<file path="config.mk">
export PLATFORM = asap7
export DESIGN_NAME = tick_timer
export DESIGN_NICKNAME = d
export VERILOG_FILES = /design/src/rtl/tick_timer.sv
export SDC_FILE = /design/constraint.sdc
export NUM_CORES = 1
export LEC_CHECK = 0
export ABC_AREA = 0
export BUFFER_PORTS_ARGS = -buffer_cell BUFx2_ASAP7_75t_R
export CORE_MARGIN = 1
export CORE_UTILIZATION = 60
export CORNER = BC
export DETAILED_ROUTE_END_ITERATION = 10
export MAX_ROUTING_LAYER = M5
export PLACE_DENSITY = 0.85
export SYNTH_ARGS = -nofsm -noshare
export SYNTH_HDL_FRONTEND = slang
export SYNTH_SLANG_ARGS = --single-unit
export TNS_END_PERCENT = 5
</file>
<file path="constraint.sdc">
# times in ps, capacitances in fF
create_clock -name sourceClock -period 435 [get_ports sourceClock]
set_clock_uncertainty 20 [all_clocks]
set_input_delay 87 -clock sourceClock [delete_from_list [all_inputs] [get_ports sourceClock]]
set_output_delay 87 -clock sourceClock [all_outputs]
set_load 2 [all_outputs]
</file>
<file path="src/rtl/tick_timer.sv">
// tick_timer: turns rising edges of a divided clock (slowClock, sampled as
// asynchronous data) into one-cycle ticks in the sourceClock domain, and counts
// those ticks in a programmable down-counter. Supports one-shot and periodic
// modes. Expiry is reported as a one-cycle pulse plus a sticky flag.
//
// Optional build macro: TICK_TIMER_MISSED_EN
//   When defined, adds an 8-bit saturating missedCount output. It counts
//   expiries that occur while expiredFlag is still set and unacknowledged.
//
// SYNC_STAGES must be 2 or 3.
module tick_timer #(
    parameter int WIDTH       = 16,
    parameter int SYNC_STAGES = 2
) (
    input  logic             sourceClock,
    input  logic             reset,
    input  logic             slowClock,
    input  logic             load,
    input  logic [WIDTH-1:0] loadValue,
    input  logic             start,
    input  logic             stop,
    input  logic             periodic,
    input  logic             ack,
    output logic             tick,
    output logic [WIDTH-1:0] count,
    output logic             running,
    output logic             expired,
    output logic             expiredFlag
`ifdef TICK_TIMER_MISSED_EN
    ,
    output logic [7:0]       missedCount
`endif
);

    typedef enum logic [1:0] {
        ST_IDLE    = 2'd0,
        ST_RUNNING = 2'd1,
        ST_DONE    = 2'd2
    } state_t;

    localparam logic [WIDTH-1:0] CNT_ZERO = {WIDTH{1'b0}};
    localparam logic [WIDTH-1:0] CNT_ONE  = {{(WIDTH-1){1'b0}}, 1'b1};

    // Synchroniser, edge-detect delay flop and registered tick
    logic [SYNC_STAGES-1:0] sync_r;
    logic                   delay_r;
    logic                   tick_r;

    // Control/datapath state
    state_t                 state_r;
    state_t                 state_nxt_s;
    logic [WIDTH-1:0]       count_r;
    logic [WIDTH-1:0]       count_nxt_s;
    logic [WIDTH-1:0]       reload_r;
    logic [WIDTH-1:0]       start_value_s;
    logic                   mode_r;
    logic                   mode_nxt_s;
    logic                   expire_s;

    // Registered outputs
    logic                   running_r;
    logic                   running_nxt_s;
    logic                   expired_r;
    logic                   flag_r;
    logic                   flag_nxt_s;
`ifdef TICK_TIMER_MISSED_EN
    logic [7:0]             missed_r;
    logic [7:0]             missed_nxt_s;
`endif

    // Synchronise slowClock, delay it one cycle and register its rising edge as tick
    always_ff @(posedge sourceClock) begin
        if (reset) begin
            sync_r  <= {SYNC_STAGES{1'b0}};
            delay_r <= 1'b0;
            tick_r  <= 1'b0;
        end else begin
            sync_r  <= {sync_r[SYNC_STAGES-2:0], slowClock};
            delay_r <= sync_r[SYNC_STAGES-1];
            tick_r  <= sync_r[SYNC_STAGES-1] & ~delay_r;
        end
    end

    // State register together with the count, mode and reload registers
    always_ff @(posedge sourceClock) begin
        if (reset) begin
            state_r  <= ST_IDLE;
            count_r  <= CNT_ZERO;
            mode_r   <= 1'b0;
            reload_r <= CNT_ZERO;
        end else begin
            state_r  <= state_nxt_s;
            count_r  <= count_nxt_s;
            mode_r   <= mode_nxt_s;
            if (load) begin
                reload_r <= loadValue;
            end else begin
                reload_r <= reload_r;
            end
        end
    end

    // Next-state logic: stop beats start, start beats tick-driven decrement
    always_comb begin
        // A same-cycle load feeds start directly, bypassing the reload register
        start_value_s = load ? loadValue : reload_r;
        state_nxt_s   = state_r;
        count_nxt_s   = count_r;
        mode_nxt_s    = mode_r;
        expire_s      = 1'b0;
        if (stop) begin
            state_nxt_s = ST_IDLE;
            count_nxt_s = CNT_ZERO;
        end else if (start && (start_value_s != CNT_ZERO)) begin
            // Accepted start (also restarts a running count); a zero start value is ignored
            state_nxt_s = ST_RUNNING;
            count_nxt_s = start_value_s;
            mode_nxt_s  = periodic;
        end else begin
            case (state_r)
                ST_RUNNING: begin
                    if (tick_r && (count_r == CNT_ONE)) begin
                        expire_s = 1'b1;
                        if (mode_r) begin
                            count_nxt_s = reload_r;
                        end else begin
                            count_nxt_s = CNT_ZERO;
                            state_nxt_s = ST_DONE;
                        end
                    end else if (tick_r && (count_r != CNT_ZERO)) begin
                        count_nxt_s = count_r - CNT_ONE;
                    end else begin
                        // Count of zero in RUNNING (periodic reload of 0) never wraps
                        count_nxt_s = count_r;
                    end
                end
                ST_IDLE: begin
                    state_nxt_s = ST_IDLE;
                end
                ST_DONE: begin
                    state_nxt_s = ST_DONE;
                end
                default: begin
                    state_nxt_s = ST_IDLE;
                    count_nxt_s = CNT_ZERO;
                end
            endcase
        end
    end

    // Output logic: next values of running, sticky flag (set wins over ack) and missed counter
    always_comb begin
        running_nxt_s = (state_nxt_s == ST_RUNNING);
        if (expire_s) begin
            flag_nxt_s = 1'b1;
        end else if (ack) begin
            flag_nxt_s = 1'b0;
        end else begin
            flag_nxt_s = flag_r;
        end
`ifdef TICK_TIMER_MISSED_EN
        if (ack) begin
            missed_nxt_s = 8'd0;
        end else if (expire_s && flag_r && (missed_r != 8'hFF)) begin
            missed_nxt_s = missed_r + 8'd1;
        end else begin
            missed_nxt_s = missed_r;
        end
`endif
    end

    // Output registers
    always_ff @(posedge sourceClock) begin
        if (reset) begin
            running_r <= 1'b0;
            expired_r <= 1'b0;
            flag_r    <= 1'b0;
`ifdef TICK_TIMER_MISSED_EN
            missed_r  <= 8'd0;
`endif
        end else begin
            running_r <= running_nxt_s;
            expired_r <= expire_s;
            flag_r    <= flag_nxt_s;
`ifdef TICK_TIMER_MISSED_EN
            missed_r  <= missed_nxt_s;
`endif
        end
    end

    assign tick        = tick_r;
    assign count       = count_r;
    assign running     = running_r;
    assign expired     = expired_r;
    assign expiredFlag = flag_r;
`ifdef TICK_TIMER_MISSED_EN
    assign missedCount = missed_r;
`endif

endmodule

</file>
==> results of run 1 <==
[metrics by stage]
| stage | power (W) | utilization (%) | cells | hold WS [ps] | cell area, um2 |
|---|---|---|---|---|---|
| final | 0.0003173 | 67.62 | 409 | 14.98 | 41.74 |
| after global routing | 0.0003243 | 67.62 | 409 | 16.93 | 41.74 |
| after CTS | 0.0003164 | 67.62 | 409 | 15.06 | 41.74 |
| after detailed placement | 0.0002368 | 66.41 | 401 | 13.65 | 41.00 |
| after global placement | 0.0002363 | 66.41 | 401 | 13.29 | 41.00 |
| after floorplan | 0.0002278 | - | 316 | 12.84 | 37.85 |
[flip-flops by register name (all words and copies together) (netlist names)]
| name | cells |
|---|---|
| expired | 1 |
| expiredFlag | 1 |
| sync_r | 2 |
| tick | 1 |
| reload_r | 16 |
| state_r | 1 |
| count | 16 |
| delay_r | 1 |
| mode_r | 1 |
| running | 1 |
[cell families after synthesis]
logic type | after synthesis | share of synthesized area (%)
buf+inv | 59 | 9.553
flops | 41 | 31.59
xor+xnor | 12 | 5.085
compound gates | 76 | 21.65
simple gates | 128 | 32.13
[where the power goes]
part	internal [W]	switching (W)
Combinational	0.0000410	0.0000384
Clock	0.0000340	0.0000514
Sequential	0.000147	0.00000515
[how the worst min path moves through the flow]
stage,from,end,slack (ps),cells after the start
finish,sync_r[0],sync_r[1],15,1
global route,sync_r[0],sync_r[1],17,1
CTS,sync_r[0],sync_r[1],15,1
detailed placement,sync_r[0],sync_r[1],14,1
global placement,sync_r[0],sync_r[1],13,1
floorplan,sync_r[0],sync_r[1],13,1
[cell usage in the layout (no fill, tap or decap), types with 2 or more instances in the layout]
master | netlist | routed
XNOR2x2 | 12 | 12
OR5x1 | 4 | 4
AND2x2 | 15 | 15
OA31x2 | 4 | 4
AO21x1 | 18 | 18
AND3x1 | 15 | 15
OAI21x1 | 2 | 2
INVx3 | 0 | 2
AND4x2 | 7 | 7
DFFHQNx1 | 41 | 41
OA21x2 | 48 | 48
INVx1 | 41 | 41
NOR2x1 | 49 | 49
OR3x1 | 2 | 2
AND5x1 | 2 | 2
AND4x1 | 12 | 12
NAND2x1 | 17 | 17
BUFx2 | 7 | 48
[layer usage]
| layer | GRT usage (%) | part of all wire (%) | vias up |
|---|---|---|---|
| M5 | 2.632 | 3.7 | 0 |
| M1 | - | - | 1119 |
| M6 | - | 0 | 0 |
| M3 | 16.35 | 46 | 162 |
| M4 | 2.026 | 8.9 | 29 |
| M2 | 22.41 | 41 | 1447 |
| M7 | - | 0 | - |
[layout make-up]
cell class	instances	share of cell area (%)
Clock buffer	6	1.432
Inverter	42	4.436
Sequential cell	41	28.64
Timing Repair Buffer	44	7.719
Tap cell	58	4.052
Clock inverter	2	0.3493
Multi-Input combinational cell	216	53.37
[worst register-to-register path, stage by stage (launching register included)]
cell      delay [ps]
DFFHQNx1          61
AND4x1            52
AND5x2            48
AND4x2            31
OA31x2            19
OA21x2            15
OA21x2            15
==> key figures, run 1 <==
Setup path
  • Maximum fanout along the worst path: 36
  • R2R Path End: count[2]
  • RR Startpoint: count[4]
  • Crit. path cell count: 7
  • Critical path launch point type: input pin
  • CP cell instances: BUFx2 -> BUFx3 -> OR5x1 -> AOI22x1 -> AO31x2 -> AND3x1 -> OA21x2
  • WS Path Type: in2reg
  • CP top delay family: compound AO/OA/AOI/OAI gates
  • CP required: 448 ps
  • Critical Path AT: 311 ps
  • Worst Reg-to-Reg Cells: 6
  • Buf/Inv on CP: 2
  • Setup crit end: count[6]
  • Worst path slowest cell: AO31x2
  • Crit. End Element: flop
  • Reg-to-reg slack, setup: 167 ps
  • Critical Path Source: load
  • Critical Path Max Stage Delay: 55 ps

Logic synthesis
  • Synth top area cells: DFFHQNx1 32%, OA21x2 13%, NOR2x1 11%
  • Most common cell in the synthesized netlist: NOR2x1
  • Syn Nets: 340
  • Synth Register Bits: 41
  • Cell taking the most area after synthesis: DFFHQNx1
  • Synth async-reset ratio: 0%
  • Post-Synthesis Cells: 316
  • Share of the synthesized area in the top cell type: 31.59%
  • Synth cell count leaders: 49 x NOR2x1, 48 x OA21x2, 41 x DFFHQNx1, 41 x INVx1, 18 x AO21x1
  • Mean Syn Cell Area: 0.1198 um2
  • Synth warnings: 1
  • Mapped cell area: 37.85 um2
  • Register area share after synthesis: 31.59%
  • Prevailing post-synth register cell: DFFHQNx1
  • Post-synthesis cell type count: 30

Floorplan
  • Die width: 9.942 um
  • Die Ht: 9.942 um
  • Die area: 98.84 um2
  • Row cnt: 29
  • Core area: 61.73 um2
  • Top Ports: 44
  • Initial Utilization: 61.31%

Routing
  • Via density: 6.741
  • First-pass DRT Iterations: 2
  • M2 WL: 292 um
  • Via count: 2757
  • Routed wl M4: 63 um
  • M3 WL: 326 um
  • Post-Route WL: 708 um
  • 1st-iter DRT viols: 63
  • DRC: 0
  • WL/cell: 1.731 um
  • Routed Antenna Nets: 0

Final layout
  • Area of the multi-input gates: 22.28 um2
  • Share of cells above drive strength 1: 41.03%
  • Syn-to-layout area delta: 10.28%
  • Fill cells: 351
  • FF+latch area: 11.96 um2
  • # nets final: 374
  • # diodes: 0

Place
  • IO Port Bufs: 43
  • Post-place setup slack: 94.48 ps
  • Hpwl dp: 534.6 um
  • GPL Wtd Cong: 0.6011

Clocking
  • Clk sinks: 41
  • CTS Hold Bufs: 0
  • CTS resizes: 0
  • Skew-Pair Late Insertion Delay: 41 ps
  • CTS max path bufs: 2
  • Postcts setup bufs: 0
  • Clock transition at path regs: 31 ps
  • H-tree depth: 2
  • CTS buffer count: 5
  • CTS tree: done
  • Clock root buffer: BUFx2

STA
  • Final Setup Violations: 0
  • Fmax: 3351 MHz
  • Period minus WS final: 298.4 ps
  • Max-Slew Margin vs Limit: 65.24%
  • Fin. Hold Viols: 0
  • Unrepaired setup endpoints after global routing: no
  • Tightest Pin Transition: 111.2 ps
  • Final worst slack: 136.6 ps
  • Final slew viol count: 0
  • Period utilization: 68.60%
  • Fin Setup TNS: 0 ps

Global route
  • Vias in the first global route: 2467
  • First-pass GRT wire length: 1.134 mm
  • Pin count of the biggest net entering global routing: 37
  • Total congestion overflow: 0
  • GR Util All Layers: 11.59%

Power
  • VDD IR max: 1.663 mV
  • Cell Pwr Density: 7601 nW/um2
  • P_leak: 27.11 nW

Worst hold path
  • Hold WC Path Type: reg2reg

Outcome
  • Status: finished clean

Flow run
  • Max Cap Violations: 0
Power figures use the tool's default switching activity.
==> run 2, diff against run 1 <==
--- a/config.mk
+++ b/config.mk
@@ -5,14 +5,14 @@
 export SDC_FILE = /design/constraint.sdc
 export NUM_CORES = 1
 export LEC_CHECK = 0
-export ABC_AREA = 0
+export ABC_AREA = 1
 export BUFFER_PORTS_ARGS = -buffer_cell BUFx2_ASAP7_75t_R
 export CORE_MARGIN = 1
-export CORE_UTILIZATION = 60
+export CORE_UTILIZATION = 54
 export CORNER = BC
 export DETAILED_ROUTE_END_ITERATION = 10
 export MAX_ROUTING_LAYER = M5
-export PLACE_DENSITY = 0.85
+export PLACE_DENSITY = 0.79
 export SYNTH_ARGS = -nofsm -noshare
 export SYNTH_HDL_FRONTEND = slang
 export SYNTH_SLANG_ARGS = --single-unit
==> constraint.sdc (replaced) <==
# times in ps, capacitances in fF
create_clock -name sourceClock -period 250 [get_ports sourceClock]
set_clock_uncertainty 20 [all_clocks]
set_input_delay 50 -clock sourceClock [delete_from_list [all_inputs] [get_ports sourceClock]]
set_output_delay 50 -clock sourceClock [all_outputs]
set_load 2 [all_outputs]
==> key figures, run 2 <==
Power
  • VDD IR max: 4.647 mV (was 1.663 mV)
  • Seq pwr share: 38.3% (was 48.1%)
  • Comb pwr share: 29.1% (was 25.0%)
  • Sw Pwr: 0.0002206 W (was 0.00009495 W)
  • Cell Pwr Density: 12520 nW/um2 (was 7601 nW/um2)
  • P_leak: 34.92 nW (was 27.11 nW)
  • Sw frac: 31.47% (was 29.92%)
  • Int Power: 0.0004802 W (was 0.0002223 W)
  • Fraction of power consumed by the clock network: 32.6% (was 26.9%)
  • Total power: 0.0007008 W (was 0.0003173 W)

Setup path
  • Crit. End Element: flop (unchanged)
  • Worst path slowest cell: DFFHQNx1 (was AO31x2)
  • Buf/Inv on CP: 1 (was 2)
  • CP top delay family: simple AND/OR/NAND/NOR gates (was compound AO/OA/AOI/OAI gates)
  • CP required: 259 ps (was 448 ps)
  • Critical Path Max Stage Delay: 49 ps (was 55 ps)
  • Maximum fanout along the worst path: 12 (was 36)
  • Critical path launch point type: flop (was input pin)
  • CP cell instances: NAND2x1 -> NOR2x1 -> NAND2x1 -> OAI21x1 -> AOI21x1 -> BUFx3 -> NAND3x1 -> AOI21x1 (was BUFx2 -> BUFx3 -> OR5x1 -> AOI22x1 -> AO31x2 -> AND3x1 -> OA21x2)
  • Critical Path AT: 246 ps (was 311 ps)
  • WS Path Type: reg2reg (was in2reg)

Place
  • IO Port Bufs: 43 (unchanged)
  • Hpwl dp: 754.2 um (was 534.6 um)
  • GPL Wtd Cong: 0.6244 (was 0.6011)

Logic synthesis
  • Synth async-reset ratio: 0% (unchanged)
  • Synth warnings: 1 (unchanged)
  • Register area share after synthesis: 25.09% (was 31.59%)
  • Most common cell in the synthesized netlist: NOR2x1 (unchanged)
  • Share of the synthesized area in the top cell type: 25.09% (was 31.59%)
  • Cell taking the most area after synthesis: DFFHQNx1 (unchanged)
  • Mean Syn Cell Area: 0.1197 um2 (was 0.1198 um2)
  • Simple-gate share of the synthesized area: 42.29% (was 32.13%)
  • Synth Register Bits: 41 (unchanged)
  • XOR/XNOR Fraction of Synth Area: 4.039% (was 5.085%)
  • Largest family of logic cells by synthesized area: simple AND/OR/NAND/NOR gates (unchanged)
  • Synth cell count leaders: 93 x NOR2x1, 57 x AOI21x1, 47 x NAND2x1, 41 x DFFHQNx1, 31 x INVx1 (was 49 x NOR2x1, 48 x OA21x2, 41 x DFFHQNx1, 41 x INVx1, 18 x AO21x1)
  • Post-Synthesis Cells: 398 (was 316)
  • Adder-cell area share of the yosys netlist: 0% (unchanged)
  • Compound-Gate Fraction of Synth Area: 19.46% (was 21.65%)
  • Prevailing post-synth register cell: DFFHQNx1 (unchanged)
  • Syn Nets: 422 (was 340)
  • Mapped cell area: 47.65 um2 (was 37.85 um2)
  • Post-synthesis cell type count: 22 (was 30)
  • Synth top area cells: DFFHQNx1 25%, NOR2x1 17%, AOI21x1 14% (was DFFHQNx1 32%, OA21x2 13%, NOR2x1 11%)

Floorplan
  • Top Ports: 44 (unchanged)
  • Die area: 129.8 um2 (was 98.84 um2)
  • Initial Utilization: 55.56% (was 61.31%)
  • Core area: 85.76 um2 (was 61.73 um2)
  • Die Ht: 11.39 um (was 9.942 um)
  • Row cnt: 34 (was 29)
  • Die width: 11.39 um (was 9.942 um)

Global route
  • GR Util All Layers: 11.84% (was 11.59%)
  • Vias in the first global route: 3363 (was 2467)
  • Pin count of the biggest net entering global routing: 22 (was 37)
  • Total congestion overflow: 0 (unchanged)
  • First-pass GRT wire length: 1.505 mm (was 1.134 mm)

Routing
  • First-pass DRT Iterations: 4 (was 2)
  • Routed Antenna Nets: 0 (unchanged)
  • DRC: 0 (unchanged)
  • Routed wl M4: 65 um (was 63 um)
  • Via density: 6.262 (was 6.741)
  • WL/cell: 1.641 um (was 1.731 um)
  • Via count: 3419 (was 2757)
  • Post-Route WL: 896 um (was 708 um)
  • M3 WL: 438 um (was 326 um)
  • M2 WL: 371 um (was 292 um)
  • 1st-iter DRT viols: 27 (was 63)

STA
  • Final slew viol count: 0 (unchanged)
  • Hold slack: 2.625 ps (was 14.98 ps)
  • Final Setup Violations: 0 (unchanged)
  • Period minus WS final: 237.0 ps
  • Tightest Pin Transition: 87.48 ps (was 111.2 ps)
  • Fin Setup TNS: 0 ps (unchanged)
  • Unrepaired setup endpoints after global routing: no (unchanged)
  • Max-Slew Margin vs Limit: 72.66% (was 65.24%)
  • Fin. Hold Viols: 0 (unchanged)
  • Period utilization: 94.79%
  • Fmax: 4220 MHz

Final layout
  • # nets final: 501 (was 374)
  • Share of cells above drive strength 1: 30.33% (was 41.03%)
  • Most frequent cells in the layout: 93 x NOR2x1, 57 x AOI21x1, 50 x BUFx2, 47 x NAND2x1, 43 x BUFx3 (was 49 x NOR2x1, 48 x OA21x2, 48 x BUFx2, 41 x INVx1, 41 x DFFHQNx1)
  • Most common cell after layout, fill and taps aside: NOR2x1 (unchanged)
  • Syn-to-layout area delta: 17.47% (was 10.28%)
  • # diodes: 0 (unchanged)
  • Fill cells: 473 (was 351)

Clocking
  • CTS buffer count: 5 (unchanged)
  • Clk sinks: 41 (unchanged)
  • CTS tree: done (unchanged)
  • Clock transition at path regs: 31 ps (about the same)
  • Skew-Pair Late Insertion Delay: 41 ps (about the same)
  • CTS max path bufs: 2 (unchanged)
  • H-tree depth: 2 (unchanged)
  • Clock root buffer: BUFx2 (unchanged)

Worst hold path
  • Hold WC Path Type: in2reg (was reg2reg)

Flow run
  • Max Cap Violations: 0 (unchanged)

Outcome
  • Status: finished clean (unchanged)
## run 2: changes by cell type in the layout (fill, tap and decap cells not counted), sizes merged, moves of 12 or more
| cell | before | now |
|---|---|---|
| OAI21 | 2 | 21 |
| AO21 | 18 | 2 |
| AND3 | 16 | 4 |
| NAND3 | 1 | 17 |
| NAND2 | 17 | 52 |
| AND4 | 19 | 0 |
| XOR2 | 0 | 12 |
| XNOR2 | 12 | 0 |
| AOI21 | 1 | 57 |
| OR4 | 1 | 16 |
| OR2 | 1 | 16 |
| BUF | 50 | 99 |
| OA21 | 48 | 0 |
| NOR2 | 49 | 94 |
## run 2: path summary, 6_finish.rpt
path | cells after the start | endpoint | from | slack, ps
max | 8 | count[11] | count[6] | 13
min | 3 | mode_r | periodic | 3
max reg2reg | 8 | count[11] | count[6] | 13
min reg2reg | 1 | tick | delay_r | 14
## run 2: per-stage QoR
| stage | cells | area [um2] | setup WS [ps] | util (%) |
|---|---|---|---|---|
| global route | 546 | 55.97 | 4.691 | 65.27 |
| detailed placement | 537 | 54.59 | -18.36 | 63.65 |
| finish | 546 | 55.97 | 13.02 | 65.27 |
| CTS | 546 | 55.97 | 14.16 | 65.27 |
| floorplan | 398 | 47.88 | 0.2422 | - |
| global placement | 537 | 54.59 | -15.70 | 63.65 |
## run 2: cell families after synthesis
kind of cell,count (synthesis)
AOI/OAI and AO/OA,80
xor gates and xnor gates,12
buffers and inverters,58
DFF,41
and+or+nand+nor,207
## run 2: routing by layer
metal,up-vias,part of all wire (%),track usage (%)
M1,1430,-,-
M2,1799,41,21.42
M3,162,49,18.67
M4,28,7.3,2.140
M5,0,2.3,1.722
M6,0,0,-
M7,-,0,-
## run 2: tightest hold or removal path, delay by kind of cell
family / cells / cell delay [ps]
compound gates: 1 / 7
buf+inv: 1 / 11
simple gates: 1 / 8
## run 2: power groups by stage
stage	Combinational (W)	Clock [W]	Sequential (W)
after floorplan	0.000164	0	0.000276
after global placement	0.000202	0	0.000278
after detailed placement	0.000203	0	0.000278
after CTS	0.000205	0.000229	0.000269
after global routing	0.000213	0.000237	0.000270
final	0.000204	0.000228	0.000269
## run 2: final cells by class
class / instances / area (um2) / area share [%]
timing repair buffer: 91 / 7.552 / 13.49
inverter: 39 / 1.823 / 3.256
clock buffer: 8 / 1.312 / 2.344
tap: 68 / 1.983 / 3.543
sequential: 41 / 11.96 / 21.36
multi-input combinational: 299 / 31.35 / 56.00
## run 2: what timing repair did
action	4_1_cts	5_1_grt
resized for setup	0	0
hold endpoints to repair	1	0
setup buffers	0	0
hold buffers	1	0
setup endpoints to repair	0	0
==> run 3, diff against run 2 <==
--- a/config.mk
+++ b/config.mk
@@ -8,11 +8,11 @@
 export ABC_AREA = 1
 export BUFFER_PORTS_ARGS = -buffer_cell BUFx2_ASAP7_75t_R
 export CORE_MARGIN = 1
-export CORE_UTILIZATION = 54
+export CORE_UTILIZATION = 30
 export CORNER = BC
 export DETAILED_ROUTE_END_ITERATION = 10
 export MAX_ROUTING_LAYER = M5
-export PLACE_DENSITY = 0.79
+export PLACE_DENSITY = 0.5
 export SYNTH_ARGS = -nofsm -noshare
 export SYNTH_HDL_FRONTEND = slang
 export SYNTH_SLANG_ARGS = --single-unit
==> key figures, run 3 (same netlist as run 2, synthesis figures left out) <==
Setup path
  • Crit. End Element: flop (unchanged)
  • WS Path Type: reg2reg (unchanged)
  • Critical Path AT: 247 ps (was 246 ps)
  • Critical path launch point type: flop (unchanged)
  • CP required: 261 ps (was 259 ps)
  • Maximum fanout along the worst path: 13 (was 12)

Floorplan
  • Die Ht: 14.60 um (was 11.39 um)
  • Die width: 14.60 um (was 11.39 um)
  • Top Ports: 44 (unchanged)
  • Row cnt: 46 (was 34)
  • Die area: 213.2 um2 (was 129.8 um2)
  • Initial Utilization: 30.62% (was 55.56%)
  • Core area: 155.6 um2 (was 85.76 um2)

STA
  • Fin Setup TNS: 0 ps (unchanged)
  • Fmax: 4235 MHz (was 4220 MHz)
  • Tightest Pin Transition: 81.44 ps (was 87.48 ps)
  • Period utilization: 94.45% (was 94.79%)
  • Fin. Hold Viols: 0 (unchanged)
  • Max-Slew Margin vs Limit: 74.55% (was 72.66%)
  • Unrepaired setup endpoints after global routing: no (unchanged)
  • Final slew viol count: 0 (unchanged)
  • Period minus WS final: 236.1 ps (was 237.0 ps)
  • Final Setup Violations: 0 (unchanged)

Clocking
  • Clock root buffer: BUFx4 (was BUFx2)
  • Clk sinks: 41 (unchanged)
  • CTS max path bufs: 2 (unchanged)
  • Skew-Pair Late Insertion Delay: 44 ps (was 41 ps)
  • CTS tree: done (unchanged)
  • CTS buffer count: 5 (unchanged)
  • H-tree depth: 2 (unchanged)
  • Clock transition at path regs: 21 ps (was 31 ps)
  • Postcts setup bufs: 0 (unchanged)

Routing
  • Via count: 3323 (was 3419)
  • Post-Route WL: 977 um (was 896 um)
  • 1st-iter DRT viols: 41 (was 27)
  • First-pass DRT Iterations: 4 (unchanged)
  • WL/cell: 1.693 um (was 1.641 um)
  • Routed Antenna Nets: 0 (unchanged)
  • DRC: 0 (unchanged)
  • Via density: 5.759 (was 6.262)

Flow run
  • Max Cap Violations: 0 (unchanged)

Global route
  • Total congestion overflow: 0 (unchanged)
  • Pin count of the biggest net entering global routing: 22 (unchanged)
  • First-pass GRT wire length: 1.590 mm (was 1.505 mm)
  • Vias in the first global route: 3238 (was 3363)
  • GR Util All Layers: 7.674% (was 11.84%)

Outcome
  • Status: finished clean (unchanged)

Place
  • Hpwl dp: 838 um (was 754.2 um)
  • IO Port Bufs: 43 (unchanged)
  • GPL Wtd Cong: 0.5482 (was 0.6244)

Final layout
  • Most common cell after layout, fill and taps aside: NOR2x1 (unchanged)
  • # nets final: 508 (was 501)
  • Syn-to-layout area delta: 19.80% (was 17.47%)
  • Share of cells above drive strength 1: 31.34% (was 30.33%)
  • # diodes: 0 (unchanged)
  • Most frequent cells in the layout: 93 x NOR2x1, 57 x AOI21x1, 47 x NAND2x1, 46 x BUFx2, 45 x BUFx3 (was 93 x NOR2x1, 57 x AOI21x1, 50 x BUFx2, 47 x NAND2x1, 43 x BUFx3)
  • Final core occ: 36.68% (was 65.27%)

Worst hold path
  • Hold WC Path Type: in2reg (unchanged)

Power
  • VDD IR max: 2.982 mV (was 4.647 mV)
  • P_leak: 35.21 nW (was 34.92 nW)
  • Cell Pwr Density: 11490 nW/um2 (was 12520 nW/um2)
==> run 3: cell count changes in the layout (fill, tap and decap cells not counted), sizes merged <==
cell | previous run | this run
INV | 39 | 40
BUF | 99 | 105
==> run 3: worst paths after layout <==
path | startpoint | end | slack [ps] | cells past startpoint
min | reset | state_r[1] | 3 | 3
max | count[1] | count[0] | 14 | 9
min reg2reg | sync_r[0] | sync_r[1] | 14 | 1
max reg2reg | count[1] | count[0] | 14 | 9
==> run 3: power breakdown <==
part           switching (W)  internal (W)
logic               0.000119     0.0000884
registers          0.0000121      0.000256
clock network      0.0000917     0.0000879
==> run 3: timing repair <==
action	CTS	global route
resized for setup	0	0
hold buffers	2	1
endpoints found under the hold margin	2	1
==> run 3: area by class of cell <==
cell class | instances | area (um2)
flip-flops and latches | 41 | 11.96
multi-input cells | 299 | 31.35
repair buffers | 98 | 8.311
clock inverters | 1 | 0.1021
well taps | 92 | 2.683
fillers | 783 | 98.52
clock buffers | 7 | 0.8602
inverters | 39 | 1.823
==> run 3: critical path, cell delays in order (launching register included) <==
cell and delay, ps:
DFFHQNx1 51, NAND2x1 18, NOR2x1 19, NAND2x1 21, OAI21x1 17, AOI21x1 12
AOI21x1 15, BUFx6f 19, AOI21x1 11, AOI21x1 9
==> run 3: per-stage QoR <==
step	cell area (um2)	power (W)	worst slack (ps)	std cells	hold slack (ps)
5_1_grt	57.08	0.0006771	3.328	577	3.422
6_report	57.08	0.0006557	13.87	577	3.440
3_3_place_gp	55.90	0.0004853	-19.28	566	13.15
4_1_cts	57.01	0.0006605	14.91	576	0.4200
2_1_floorplan	47.88	0.0004401	0.2422	398	12.84
3_5_place_dp	55.90	0.0004863	-21.15	566	14.45
==> run 3: layer usage <==
| metal | wire length, um | GRT usage, % |
|---|---|---|
| M4 | 39 | 1.196 |
| M7 | 0 | - |
| M5 | 29 | 1.754 |
| M3 | 440 | 10.86 |
| M6 | 0 | - |
| M2 | 467 | 14.91 |
